--- config.mk ---
export PLATFORM = ihp-sg13g2
export DESIGN_NAME = mmc1_param_mapper
export DESIGN_NICKNAME = d
export VERILOG_FILES = /design/src/rtl/mmc1_pkg.sv /design/src/rtl/mmc1_serial_loader.sv /design/src/rtl/mmc1_param_mapper.sv
export SDC_FILE = /design/constraint.sdc
export NUM_CORES = 1
export LEC_CHECK = 0
export BUFFER_PORTS_ARGS = -buffer_cell sg13g2_buf_4
export CAP_MARGIN = 25
export CORE_AREA = 18 18 160 93
export DETAILED_ROUTE_END_ITERATION = 6
export DIE_AREA = 0 0 178 111
export PLACE_DENSITY_LB_ADDON = 0.15
export SLEW_MARGIN = 20
export SYNTH_ARGS = -nofsm -noshare
export SYNTH_HDL_FRONTEND = slang
export SYNTH_SLANG_ARGS = --single-unit
--- constraint.sdc ---
create_clock -name CPU_M2 -period 3 [get_ports CPU_M2]
set_input_delay 0.15 -clock CPU_M2 [delete_from_list [all_inputs] [get_ports CPU_M2]]
set_output_delay 0.15 -clock CPU_M2 [all_outputs]
set_load 0.01 [all_outputs]
--- src/rtl/mmc1_pkg.sv ---
// Shared encodings for the parametrised MMC1 mapper: register selects,
// mirroring and PRG banking modes, and serial-loader constants.
package mmc1_pkg;

  localparam int SHIFT_LEN = 5;
  localparam int CNT_W     = 3;
  localparam logic [SHIFT_LEN-1:0] CTRL_RESET = 5'b01100;

  typedef enum logic [1:0] {
    SEL_CTRL = 2'b00,
    SEL_CHR0 = 2'b01,
    SEL_CHR1 = 2'b10,
    SEL_PRG  = 2'b11
  } reg_sel_e;

  typedef enum logic [1:0] {
    MIR_ONE_LO = 2'b00,
    MIR_ONE_HI = 2'b01,
    MIR_VERT   = 2'b10,
    MIR_HORZ   = 2'b11
  } mirror_e;

  typedef enum logic [1:0] {
    PRG_32K_A  = 2'b00,
    PRG_32K_B  = 2'b01,
    PRG_FIX_LO = 2'b10,
    PRG_FIX_HI = 2'b11
  } prg_mode_e;

endpackage

--- src/rtl/mmc1_serial_loader.sv ---
// Serial 5-bit loader: LSB-first shift register with the MMC1 consecutive-write
// filter; emits a one-cycle commit (value + select) and a D7 clear strobe.
module mmc1_serial_loader
  import mmc1_pkg::*;
(
  input  logic                 clk,
  input  logic                 rst,
  input  logic                 wr_en,
  input  logic                 d7,
  input  logic                 d0,
  input  logic [1:0]           sel_in,
  output logic                 commit,
  output logic                 clear,
  output logic [SHIFT_LEN-1:0] value,
  output reg_sel_e             sel
);

  localparam logic [CNT_W-1:0] CNT_LAST = CNT_W'(SHIFT_LEN - 1);

  logic [SHIFT_LEN-1:0] shift_q, shift_d;
  logic [CNT_W-1:0]     cnt_q, cnt_d;
  logic                 last_wr_q, last_wr_d;
  logic                 accept;

  // A D0 write landing right after another write cycle is dropped, but a
  // D7 write is always honoured.
  always_comb begin
    accept    = wr_en & ~d7 & ~last_wr_q;
    clear     = wr_en & d7;
    value     = {d0, shift_q[SHIFT_LEN-1:1]};
    commit    = accept & (cnt_q == CNT_LAST);
    sel       = reg_sel_e'(sel_in);
    shift_d   = shift_q;
    cnt_d     = cnt_q;
    last_wr_d = wr_en;
    if (clear || commit) begin
      shift_d = '0;
      cnt_d   = '0;
    end else if (accept) begin
      shift_d = value;
      cnt_d   = cnt_q + CNT_W'(1);
    end
  end

  always_ff @(negedge clk or posedge rst) begin
    if (rst) begin
      shift_q   <= '0;
      cnt_q     <= '0;
      last_wr_q <= 1'b0;
    end else begin
      shift_q   <= shift_d;
      cnt_q     <= cnt_d;
      last_wr_q <= last_wr_d;
    end
  end

endmodule

--- src/rtl/mmc1_param_mapper.sv ---
// Parametrised MMC1 mapper top: internal registers, PRG/CHR bank muxing,
// nametable mirroring, and PRG/WRAM chip enables.
module mmc1_param_mapper
  import mmc1_pkg::*;
#(
  parameter int PRG_BANK_BITS = 4,
  parameter int CHR_BANK_BITS = 5,
  parameter int PRG_OUTER_EN  = 0,
  parameter int WRAM_CTRL_EN  = 1
) (
  input  logic                                  CPU_M2,
  input  logic                                  RESET,
  input  logic                                  nCPU_ROMSEL,
  input  logic                                  CPU_A14,
  input  logic                                  CPU_A13,
  input  logic                                  nCPU_RW,
  input  logic                                  CPU_D7,
  input  logic                                  CPU_D0,
  input  logic                                  PPU_A12,
  input  logic                                  PPU_A11,
  input  logic                                  PPU_A10,
  output logic                                  CIRAM_A10,
  output logic [PRG_BANK_BITS+PRG_OUTER_EN-1:0] PRG_A,
  output logic [CHR_BANK_BITS-1:0]              CHR_A,
  output logic                                  nPRG_CE,
  output logic                                  nWRAM_CE
);

  logic                 wr_event;
  logic                 commit, clear;
  logic [SHIFT_LEN-1:0] value;
  reg_sel_e             sel;

  logic [SHIFT_LEN-1:0] ctrl_q, ctrl_d;
  logic [SHIFT_LEN-1:0] chr0_q, chr0_d;
  logic [SHIFT_LEN-1:0] chr1_q, chr1_d;
  logic [SHIFT_LEN-1:0] prg_q, prg_d;

  logic [SHIFT_LEN-1:0]     chr_active;
  logic [PRG_BANK_BITS-1:0] prg_base, prg_bank;
  logic [CHR_BANK_BITS-1:0] chr_bank;
  logic                     outer_bit;
  logic                     wram_dis;
  logic                     unused_bits;

  assign wr_event = ~nCPU_ROMSEL & ~nCPU_RW;

  mmc1_serial_loader u_loader (
    .clk    (CPU_M2),
    .rst    (RESET),
    .wr_en  (wr_event),
    .d7     (CPU_D7),
    .d0     (CPU_D0),
    .sel_in ({CPU_A14, CPU_A13}),
    .commit (commit),
    .clear  (clear),
    .value  (value),
    .sel    (sel)
  );

  always_comb begin
    ctrl_d = ctrl_q;
    chr0_d = chr0_q;
    chr1_d = chr1_q;
    prg_d  = prg_q;
    if (clear) begin
      ctrl_d = ctrl_q | CTRL_RESET;
    end else if (commit) begin
      case (sel)
        SEL_CTRL: ctrl_d = value;
        SEL_CHR0: chr0_d = value;
        SEL_CHR1: chr1_d = value;
        SEL_PRG:  prg_d  = value;
        default:  ctrl_d = ctrl_q;
      endcase
    end
  end

  always_ff @(negedge CPU_M2 or posedge RESET) begin
    if (RESET) begin
      ctrl_q <= CTRL_RESET;
      chr0_q <= '0;
      chr1_q <= '0;
      prg_q  <= '0;
    end else begin
      ctrl_q <= ctrl_d;
      chr0_q <= chr0_d;
      chr1_q <= chr1_d;
      prg_q  <= prg_d;
    end
  end

  // The active CHR register also supplies the SUROM outer PRG bit, so fixed
  // banks stay within the currently selected 256 KB half.
  always_comb begin
    chr_active = (ctrl_q[4] & PPU_A12) ? chr1_q : chr0_q;
    outer_bit  = chr_active[4];

    case (mirror_e'(ctrl_q[1:0]))
      MIR_ONE_LO: CIRAM_A10 = 1'b0;
      MIR_ONE_HI: CIRAM_A10 = 1'b1;
      MIR_VERT:   CIRAM_A10 = PPU_A10;
      MIR_HORZ:   CIRAM_A10 = PPU_A11;
      default:    CIRAM_A10 = 1'b0;
    endcase

    prg_base = prg_q[PRG_BANK_BITS-1:0];
    prg_bank = prg_base;
    case (prg_mode_e'(ctrl_q[3:2]))
      PRG_32K_A, PRG_32K_B: prg_bank[0] = CPU_A14;
      PRG_FIX_LO:           prg_bank = CPU_A14 ? prg_base : '0;
      PRG_FIX_HI:           prg_bank = CPU_A14 ? '1 : prg_base;
      default:              prg_bank = prg_base;
    endcase

    if (ctrl_q[4]) begin
      chr_bank = chr_active[CHR_BANK_BITS-1:0];
    end else begin
      chr_bank    = chr0_q[CHR_BANK_BITS-1:0];
      chr_bank[0] = PPU_A12;
    end

    wram_dis = (WRAM_CTRL_EN != 0) && prg_q[4];
  end

  generate
    if (PRG_OUTER_EN != 0) begin : g_outer
      assign PRG_A = {outer_bit, prg_bank};
    end else begin : g_no_outer
      assign PRG_A = prg_bank;
    end
  endgenerate

  assign CHR_A    = chr_bank;
  assign nPRG_CE  = nCPU_ROMSEL | ~nCPU_RW;
  assign nWRAM_CE = ~(nCPU_ROMSEL & CPU_M2 & CPU_A14 & CPU_A13 & ~wram_dis);

  // Register bits that some parameter sets leave unread.
  assign unused_bits = ^{chr0_q, chr1_q, prg_q, outer_bit};

endmodule

==> Word-level counts from Yosys, hierarchy flattened <==
Cells that the tools add are included.
{ "totals": {"reg_bits": 29, "wordCells": 64, "out_inout_bits": 12, "input_bits": 11} }
{ "op_classes": {"add_sub_neg": 1, "n_reduce_logical": 13, "mux": 14, "n_bitwise": 18, "n_eq_ne": 10} }
{ "ops": {"columns": ["op", "count"], "rows": [
  ["$mux W4", 5],
  ["$mux W5", 4],
  ["$eq A2 B2 Y1 const B", 6],
  ["$reduce_and A3 Y1", 4],
  ["$and A1 B1 Y1", 10],
  ["$not A1 Y1", 7],
  ["$eq A2 B1 Y1 const B", 3],
  ["$logic_not A2 Y1", 3],
  ["$mux W3", 2],
  ["$pmux W3 S2", 1],
  ["$reduce_bool A2 Y1", 3],
  ["$pmux W1 S4", 1],
  ["$add A3 B1 Y3 const B", 1],
  ["$eq A3 B3 Y1 const B", 1],
  ["$pmux W1 S3", 1],
  ["$reduce_and A2 Y1", 1],
  ["$reduce_or A2 Y1", 1],
  ["$logic_or A1 B1 Y1", 1],
  ["$or A1 B1 Y1", 1]
]} }

==> Logic depth before layout (Yosys ltp) <==
Gate-level depths: netlist of run 1.
{ "logic_depth": {"ltp_word": 7, "depth_mapped": 5} }

==> Hierarchy <==
A second synthesis of run 1 with hierarchy kept.
{ "hier_totals": {"cells_unflattened": 128, "area_unflattened_um2": 2492.9} }
{ "by_module_without_submodules": {"columns": ["module", "cells_per_inst", "instances", "area_each_um2"], "rows": [
  ["mmc1_param_mapper", 85, 1, 1767.2],
  ["mmc1_serial_loader", 43, 1, 725.7]
]} }

==> run metrics, run 1 <==
PwrDens 321.4 mW/mm^2; DRC 0; Buffers on Ports 22; MaxCap Viol Count 0; Final Util 30.87%; Netlist cell types 23; max-fanout violation count 0; GP Congestion 0.4541; via count 1,027; final hold slack 320.8 ps; CP Launch Type register; Synth Net Count 132; Ports 23; Clk pin slew, worst setup/hold paths 30 ps; antenna violations before repair 0; Setup crit end kind primary output; Mapped Avg Cell Area 20.26 sq um; Clk Latency, worst-skew pair 250 ps; GR Overflow Total 0; final wirelength 4777 um; Initial Utilization 24.10%; Worst-Margin Slew 307.2 ps; Metal2 global-route usage 8.430%; Worst path max stage delay 200 ps; final max-slew violation count 0; Slew headroom 87.75%; outcome finished, final reports clean; Mapped Cells 121; CTS Hold Bufs 0; 1st-iter DRT viols 54; worst-path fanout max 5; nets@finish 194; Final Hold Vio Count 0; die span in y 111 um; worst endpoint data arrival time 2430 ps; area of the multi-input gates 0.001011 sq mm; Total Neg Setup Slack 0 ps; GRT Util Overall 3.571%; Synth Register Bits 28; leakage 458.1 nW; min-delay worst type register to register; fillers 665; Fin Clk Skew 6.885 ps; CTS tree done; antenna diode count 0; Initial DRT Pass Iterations 4; Metal3 wire len 2425 um; Worst path slowest cell dfrbpq_1; Register Area 0.001372 sq mm; first-pass GRT wire length 7776 um; DRT antenna net count 0; CP top delay family flip-flops; WL per Instance 26.39 um; layout cell share with drive strength beyond 1 23.20%; worst vdd ir 1.959 mV; n_taps 0; die width 178 um; cell area after synthesis 0.002451 sq mm; die area 0.01976 sq mm; area of the core 0.01017 sq mm; post-synthesis sequential area ratio 55.96%; Warnings, synthesis 1; HPWL after detailed placement 3460 um; wl on Metal2 2348 um; crit-path cells nand2_1 -> mux2_1 -> buf_4; Worst EP required 2850 ps; largest net degree at the start of global routing 9; RSZ-0062 raised after global routing false; post-cts resize count 0; GR Util Metal3 6.106%; post-CTS setup buffers 0; Rows 19; vias in the first global route 1,121; GR peak layer Metal2; CP bufs+invs 1; Metal4 global-route usage 0%; vias per cell 5.674; P&R area growth vs syn 28.05%; endpoints failing setup 0; CP Class register to primary output; Metal4 WL post-DR 3 um
-- per-stage QoR --
step	setup WS, ps	power (mW)	instance area [sq um]	std cells
6_report	415.5	1.009	3139	181
3_3_place_gp	189.2	0.6744	2803	146
5_1_grt	325.2	1.061	3139	181
3_5_place_dp	167.7	0.6740	2803	146
4_1_cts	380.5	1.014	3139	181
2_1_floorplan	434.0	0.6356	2451	121
-- per-layer routing --
layer,up-vias,part of all wire (%)
Metal1,572,-
Metal2,453,49
Metal3,2,51
Metal4,0,0.063
Metal5,-,0
-- report_power, final --
| group | internal [mW] | switching, mW | total [mW] |
|---|---|---|---|
| clock network | 0.228 | 0.156 | 0.384 |
| logic | 0.0367 | 0.0320 | 0.0686 |
| registers | 0.539 | 0.0173 | 0.556 |
| total | 0.804 | 0.205 | 1.01 |
-- cells in the mapped netlist --
cell type	n	area, sq um
nand3b_1	1	12.70
nor4_2	1	21.77
a22oi_1	4	43.39
and2_1	1	9.072
o21ai_1	10	90.72
mux2_1	19	344.7
buf_4	1	14.52
nand4_1	3	32.66
or2_1	1	9.072
mux2_2	5	99.79
xor2_1	1	14.52
nand2b_1	2	18.14
inv_1	6	32.66
or4_2	1	16.33
nor2b_1	3	27.22
dfrbpq_1	28	1372
buf_1	3	21.77
nor2_1	17	123.4
nor3_2	3	48.99
or3_1	1	12.70
nand2_1	3	21.77
a21oi_1	6	54.43
nand3_1	1	9.072
-- layout by cell type, fill, tap and decap left out, drive strengths merged --
| master | count |
|---|---|
| or3 | 1 |
| mux2 | 24 |
| nand4 | 3 |
| o21ai | 10 |
| a22oi | 4 |
| dfrbpq | 28 |
| nand2b | 2 |
| inv | 33 |
| nor2 | 17 |
| nand2 | 3 |
| or4 | 1 |
| nand3 | 1 |
| a21oi | 6 |
| and2 | 1 |
| or2 | 1 |
| nor3 | 3 |
| nor2b | 3 |
| nor4 | 1 |
| buf | 37 |
| nand3b | 1 |
| xor2 | 1 |
-- path summary, 6_finish.rpt --
check / startpoint / to / slack [ps] / depth (start not counted)
max in group asynchronous: RESET / ctrl_q[3] / 910 / 3
worst min register to register: prg_q[4] / prg_q[4] / 320 / 1
worst min-delay path: prg_q[4] / prg_q[4] / 320 / 1
worst max register to register: u_loader.last_wr_q / chr0_q[1] / 1700 / 4
worst max-delay path: ctrl_q[4] / CHR_A[3] / 420 / 3
min in group asynchronous: RESET / chr0_q[0] / 1800 / 2
-- registers in the layout, summed over array words and instances (netlist names) --
signal,flops
u_loader.last_wr_q,1
chr0_q,5
u_loader.shift_q,4
u_loader.cnt_q,3
ctrl_q,5
prg_q,5
chr1_q,5
-- area by class of cell --
class | count | share of cell area (%)
flip-flops and latches | 28 | 43.70
clock inverters | 28 | 4.856
inverters | 5 | 0.8671
repair buffers | 28 | 11.91
clock buffers | 9 | 6.474
multi-input cells | 83 | 32.20
-- cell families (layout without fill, tap and decap cells) --
| family | count (synthesis) | after routing | synth area share [%] |
|---|---|---|---|
| AND/OR/NAND/NOR | 38 | 38 | 14.80 |
| flip-flops | 28 | 28 | 55.96 |
| multiplexers | 24 | 24 | 18.14 |
| AO/OA/AOI/OAI | 20 | 20 | 7.692 |
| buffers and inverters | 10 | 70 | 2.813 |
| XOR/XNOR | 1 | 1 | 0.5922 |
Power figures use the tool's default switching activity.
==> run 2: changes to the inputs <==
--- a/config.mk
+++ b/config.mk
@@ -7,9 +7,9 @@
 export LEC_CHECK = 0
 export BUFFER_PORTS_ARGS = -buffer_cell sg13g2_buf_4
 export CAP_MARGIN = 25
-export CORE_AREA = 18 18 160 93
+export CORE_AREA = 18 18 119 122
 export DETAILED_ROUTE_END_ITERATION = 6
-export DIE_AREA = 0 0 178 111
+export DIE_AREA = 0 0 137 140
 export PLACE_DENSITY_LB_ADDON = 0.15
 export SLEW_MARGIN = 20
 export SYNTH_ARGS = -nofsm -noshare
==> run 2 against run 1 <==
First-iteration DRC count shrank 33%. Utilization shrank 0.85 points. Wire length shrank 1.6%. Critical endpoint is now CHR_A[2].
==> run metrics, run 2 (synthesis results as in run 1) <==
area of the core 0.01024 sq mm; Setup crit end kind primary output; Comb power frac 7.6%; largest net degree at the start of global routing 9; CP Class register to primary output; nets@finish 195; CTS Hold Bufs 0; Total Neg Setup Slack 0 ps; vias in the first global route 1,136; P&R area growth vs syn 25.39%; Sequential Power Share 62.6%; first-pass GRT wire length 7581 um; Ports 23; via count 1,051; CP top delay family simple AND/OR/NAND/NOR gates; clock network fraction of total power 29.8%; die span in y 140 um; Worst path slowest cell nand2_1; MaxCap Viol Count 0; 1st-iter DRT viols 36; DRT antenna net count 0; most common cell after layout, fill and taps aside inv_1; most frequent cells in the layout 33 x inv_1, 30 x buf_4, 28 x dfrbpq_1; GRT Util Overall 3.580%; die area 0.01918 sq mm; Sw Share 20.57%; Worst EP required 2850 ps; vias per cell 5.775; Final Util 30.02%; endpoints failing setup 0; worst vdd ir 1.787 mV; Buffers on Ports 22; WL per Instance 25.83 um; GR Overflow Total 0; worst endpoint data arrival time 2430 ps; CTS tree done; final max-slew violation count 0; fillers 712; Worst-Margin Slew 312.4 ps; Final Hold Vio Count 0; Slew headroom 87.54%; GP Congestion 0.4981; DRC 0; P_sw 182.6 uW; HPWL after detailed placement 3411 um; min-delay worst type register to register; Worst path max stage delay 200 ps; post-CTS setup buffers 0; n_taps 0; Clk Latency, worst-skew pair 260 ps; worst-path fanout max 5; CP Launch Type register; outcome finished, final reports clean; final wirelength 4701 um; crit-path cells nand2_1 -> mux2_1 -> buf_4; PwrDens 288.8 mW/mm^2; Fin Clk Skew 7.062 ps; RSZ-0062 raised after global routing false; die width 137 um; post-cts resize count 0; Rows 27; Initial DRT Pass Iterations 4; Pint 704.8 uW; antenna diode count 0; Initial Utilization 23.94%; Clk pin slew, worst setup/hold paths 30 ps; leakage 456.2 nW; CP bufs+invs 1; layout cell share with drive strength beyond 1 23.08%; max-fanout violation count 0; antenna violations before repair 0
-- run 2: cell count changes in the layout (fill, tap and decap cells not counted), sizes merged --
cell	before	now
buf	37	38
-- run 2: worst reg2reg max path, stage delays in order (launching register included) --
cell      delay [ps]
dfrbpq_1         200
nor4_2           190
nand3_1          250
nor3_2           310
mux2_2           250
-- run 2: metal layers --
layer   up-vias  track usage (%)  routed length [um]
Metal5        -                0                   0
Metal1      571                -                   -
Metal3       16            5.946                2133
Metal2      464            8.749                2532
Metal4        0                0                  35
-- run 2: layout make-up --
cell class / count / area, sq um / share of cell area (%)
multi-input cells: 83 / 1011 / 32.88
flip-flops and latches: 28 / 1372 / 44.63
repair buffers: 29 / 381.0 / 12.40
clock inverters: 28 / 152.4 / 4.959
inverters: 5 / 27.22 / 0.8855
clock buffers: 9 / 130.6 / 4.250
-- run 2: metrics by stage --
step                      std cells  cell area [sq um]  hold slack [ps]  total power [mW]  setup WS, ps
after CTS                       182               3074            319.2            0.8951         385.1
after global placement          147               2811            309.4            0.6732         187.7
final                           182               3074            315.1            0.8878         418.0
after detailed placement        147               2811            311.1            0.6732         177.7
after global routing            182               3074            329.0            0.9432         330.6
after floorplan                 121               2451            297.7            0.6356         434.0
-- run 2: worst paths after layout --
check,startpoint,depth (start not counted),end,slack (ps)
hold / removal,chr1_q[4],1,chr1_q[4],320
setup reg to reg,u_loader.last_wr_q,4,chr0_q[4],1690
max in group asynchronous,RESET,4,u_loader.shift_q[1],860
min in group asynchronous,RESET,2,u_loader.cnt_q[1],1840
hold reg to reg,chr1_q[4],1,chr1_q[4],320
setup / recovery,ctrl_q[4],3,CHR_A[2],420
-- run 2: power by group through the flow --
| stage | logic [mW] | registers (mW) | clock network (mW) |
|---|---|---|---|
| 4_1_cts | 0.0687 | 0.556 | 0.271 |
| 6_report | 0.0677 | 0.555 | 0.265 |
| 2_1_floorplan | 0.0388 | 0.554 | 0.0432 |
| 3_3_place_gp | 0.0679 | 0.560 | 0.0452 |
| 5_1_grt | 0.0759 | 0.558 | 0.310 |
| 3_5_place_dp | 0.0682 | 0.560 | 0.0452 |
==> run 3: changes to the inputs <==
--- a/config.mk
+++ b/config.mk
@@ -14,4 +14,5 @@
 export SLEW_MARGIN = 20
 export SYNTH_ARGS = -nofsm -noshare
 export SYNTH_HDL_FRONTEND = slang
+export SYNTH_HIERARCHICAL = 1
 export SYNTH_SLANG_ARGS = --single-unit
==> run 3 against run 2 <==
Area after synthesis up 1.7%. Non-clock buffer count decreased by 3. Combinational power is 22% higher. Final cell count up 1.6%. Power up 2.8%. Count of clock-buffer cells in the layout unchanged. Highest routed layer unchanged. Clock skew increased by 1.2 ps. Hold slack hardly changed. Critical endpoint is now chr1_q[2]. Sequential share of layout area about the same. Register-to-register slack better by 70 ps. Design area about the same. Wire length down 1.9%.
==> run metrics, run 3 <==
outcome finished, final reports clean; Slew headroom 89.73%; worst endpoint data arrival time 1230 ps; endpoints failing setup 0; P&R area growth vs syn 23.36%; DRT antenna net count 0; CP Class input pin to register; Mapped Cells 128; Metal3 wire len 1839 um; top cell type's share of synthesized area 55.02%; Placed Instance Area 0.002818 sq mm; final max-slew violation count 0; min-delay worst type register to register; Final Hold Vio Count 0; vias per cell 5.541; Setup crit end kind register; P_sw 192.0 uW; Sequential Power Share 61.6%; vias in the first global route 1,122; Worst EP required 1640 ps; Mapped Avg Cell Area 19.48 sq um; Sw Share 21.03%; final hold slack 315.1 ps; Clk pin slew, worst setup/hold paths 30 ps; largest net degree at the start of global routing 9; synth cell count leaders 28 x dfrbpq_1, 23 x mux2_1, 13 x o21ai_1; die span in y 140 um; most common cell in the synthesized netlist dfrbpq_1; Non-Filler Cell Area, Final 0.003075 sq mm; MaxCap Viol Count 0; GP Congestion 0.4760; Worst-Margin Slew 257.5 ps; Metal4 WL post-DR 37 um; final wirelength 4612 um; Rows 27; WL per Instance 24.93 um; cell area after synthesis 0.002493 sq mm; synth top area cells dfrbpq_1 55%, mux2_1 17%, o21ai_1 4.7%, inv_1 2.2%, nand2b_1 2.2%; area leader, netlist dfrbpq_1; nets@finish 198; Buffers on Ports 22; PwrDens 296.9 mW/mm^2; die width 137 um; RSZ-0062 raised after global routing false; area of the core 0.01024 sq mm; largest family of logic cells by synthesized area multiplexers; final setup margin 416.9 ps; Comb power frac 9.1%; XOR/XNOR Fraction of Synth Area 0%; Pint 720.5 uW; 1st-iter DRT viols 69; CP Launch Type input pin; Hold Crit Depth 1; first-pass GRT wire length 7444 um; post-synthesis sequential area ratio 55.02%; Clk Latency, worst-skew pair 270 ps; Ports 23; fillers 712; Reg2Reg Depth 5; HPWL after detailed placement 3536 um; antenna violations before repair 0; Synth Net Count 139; Initial DRT Pass Iterations 4; layout cell share with drive strength beyond 1 20.00%; FF-to-FF setup slack 1760 ps; max-fanout violation count 0; clock network fraction of total power 29.3%; mux cell area share after synthesis 16.74%; DRC 0; non-filler instance count after layout 185; worst vdd ir 1.225 mV; most common cell after layout, fill and taps aside inv_1; antenna diode count 0; via count 1,025; Warnings, synthesis 4; leakage 456.6 nW; GR Overflow Total 0; most frequent cells in the layout 36 x inv_1, 30 x buf_4, 28 x dfrbpq_1; Total Neg Setup Slack 0 ps; die area 0.01918 sq mm; Netlist cell types 23; pre-CTS setup slack 124.6 ps; CTS Hold Bufs 0; CTS tree done; post-cts resize count 0; simple-gate area share of the yosys netlist 14.27%; Synth Register Bits 28; n_taps 0; worst-path fanout max 5; Initial Utilization 24.35%; post-CTS setup buffers 0; Fin Clk Skew 8.271 ps; GRT Util Overall 3.539%; Primary FF master, synth dfrbpq_1; # placed instances 151; complex-gate fraction of the synthesized area 10.26%; wl on Metal2 2735 um
-- run 3: cell count changes after synthesis, moves of 4 or more --
cell      delta
mux2_1       +4
nor2_1      -11
nand2b_1     +4
mux2_2       -5
inv_1        +4
a21o_1       +4
and2_1       +4
-- run 3: worst paths after layout --
kind / start / endpoint
max: nCPU_ROMSEL / chr1_q[2]
min: chr1_q[3] / chr1_q[3]
max reg2reg: u_loader/cnt_q[2] / chr1_q[2]
min reg2reg: chr1_q[3] / chr1_q[3]
max in group asynchronous: RESET / chr1_q[3]
min in group asynchronous: RESET / ctrl_q[3]
-- run 3: worst max-delay path: stages --
cell and delay (ps):
buf_4 60, nor2_1 90, nand2b_2 80, nor4_1 240, inv_1 120, nor3_2 250, mux2_1 210
-- run 3: layout make-up --
cell class	count	area, sq um	area share [%]
multi-input cells	85	1029	33.45
inverters	9	50.80	1.652
clock inverters	28	152.4	4.956
repair buffers	26	341.1	11.09
flip-flops and latches	28	1372	44.60
clock buffers	9	130.6	4.248
-- run 3: per-layer routing --
| metal | vias to the layer above | global-route usage (%) | share of wire, % |
|---|---|---|---|
| Metal1 | 581 | - | - |
| Metal2 | 438 | 9.763 | 59 |
| Metal3 | 6 | 5.063 | 40 |
| Metal4 | 0 | 0 | 0.80 |
| Metal5 | - | 0 | 0 |
-- run 3: power by group through the flow --
stage	registers (mW)	clock network (mW)	logic, mW
2_1_floorplan	0.561	0.0445	0.0536
3_3_place_gp	0.567	0.0465	0.0830
3_5_place_dp	0.567	0.0465	0.0830
4_1_cts	0.563	0.271	0.0840
5_1_grt	0.565	0.310	0.0924
6_report	0.562	0.268	0.0828
-- run 3: cells by family (layout without fill, tap and decap cells) --
logic type             Yosys count  in the layout
buffers and inverters           15             72
AOI/OAI and AO/OA               25             25
and+or+nand+nor                 37             37
muxes                           23             23
DFF                             28             28
-- run 3: metrics by stage --
step,utilization [%],total power [mW]
2_1_floorplan,-,0.6588
3_3_place_gp,27.52,0.6961
3_5_place_dp,27.52,0.6970
4_1_cts,30.04,0.9181
5_1_grt,30.04,0.9671
6_report,30.04,0.9130
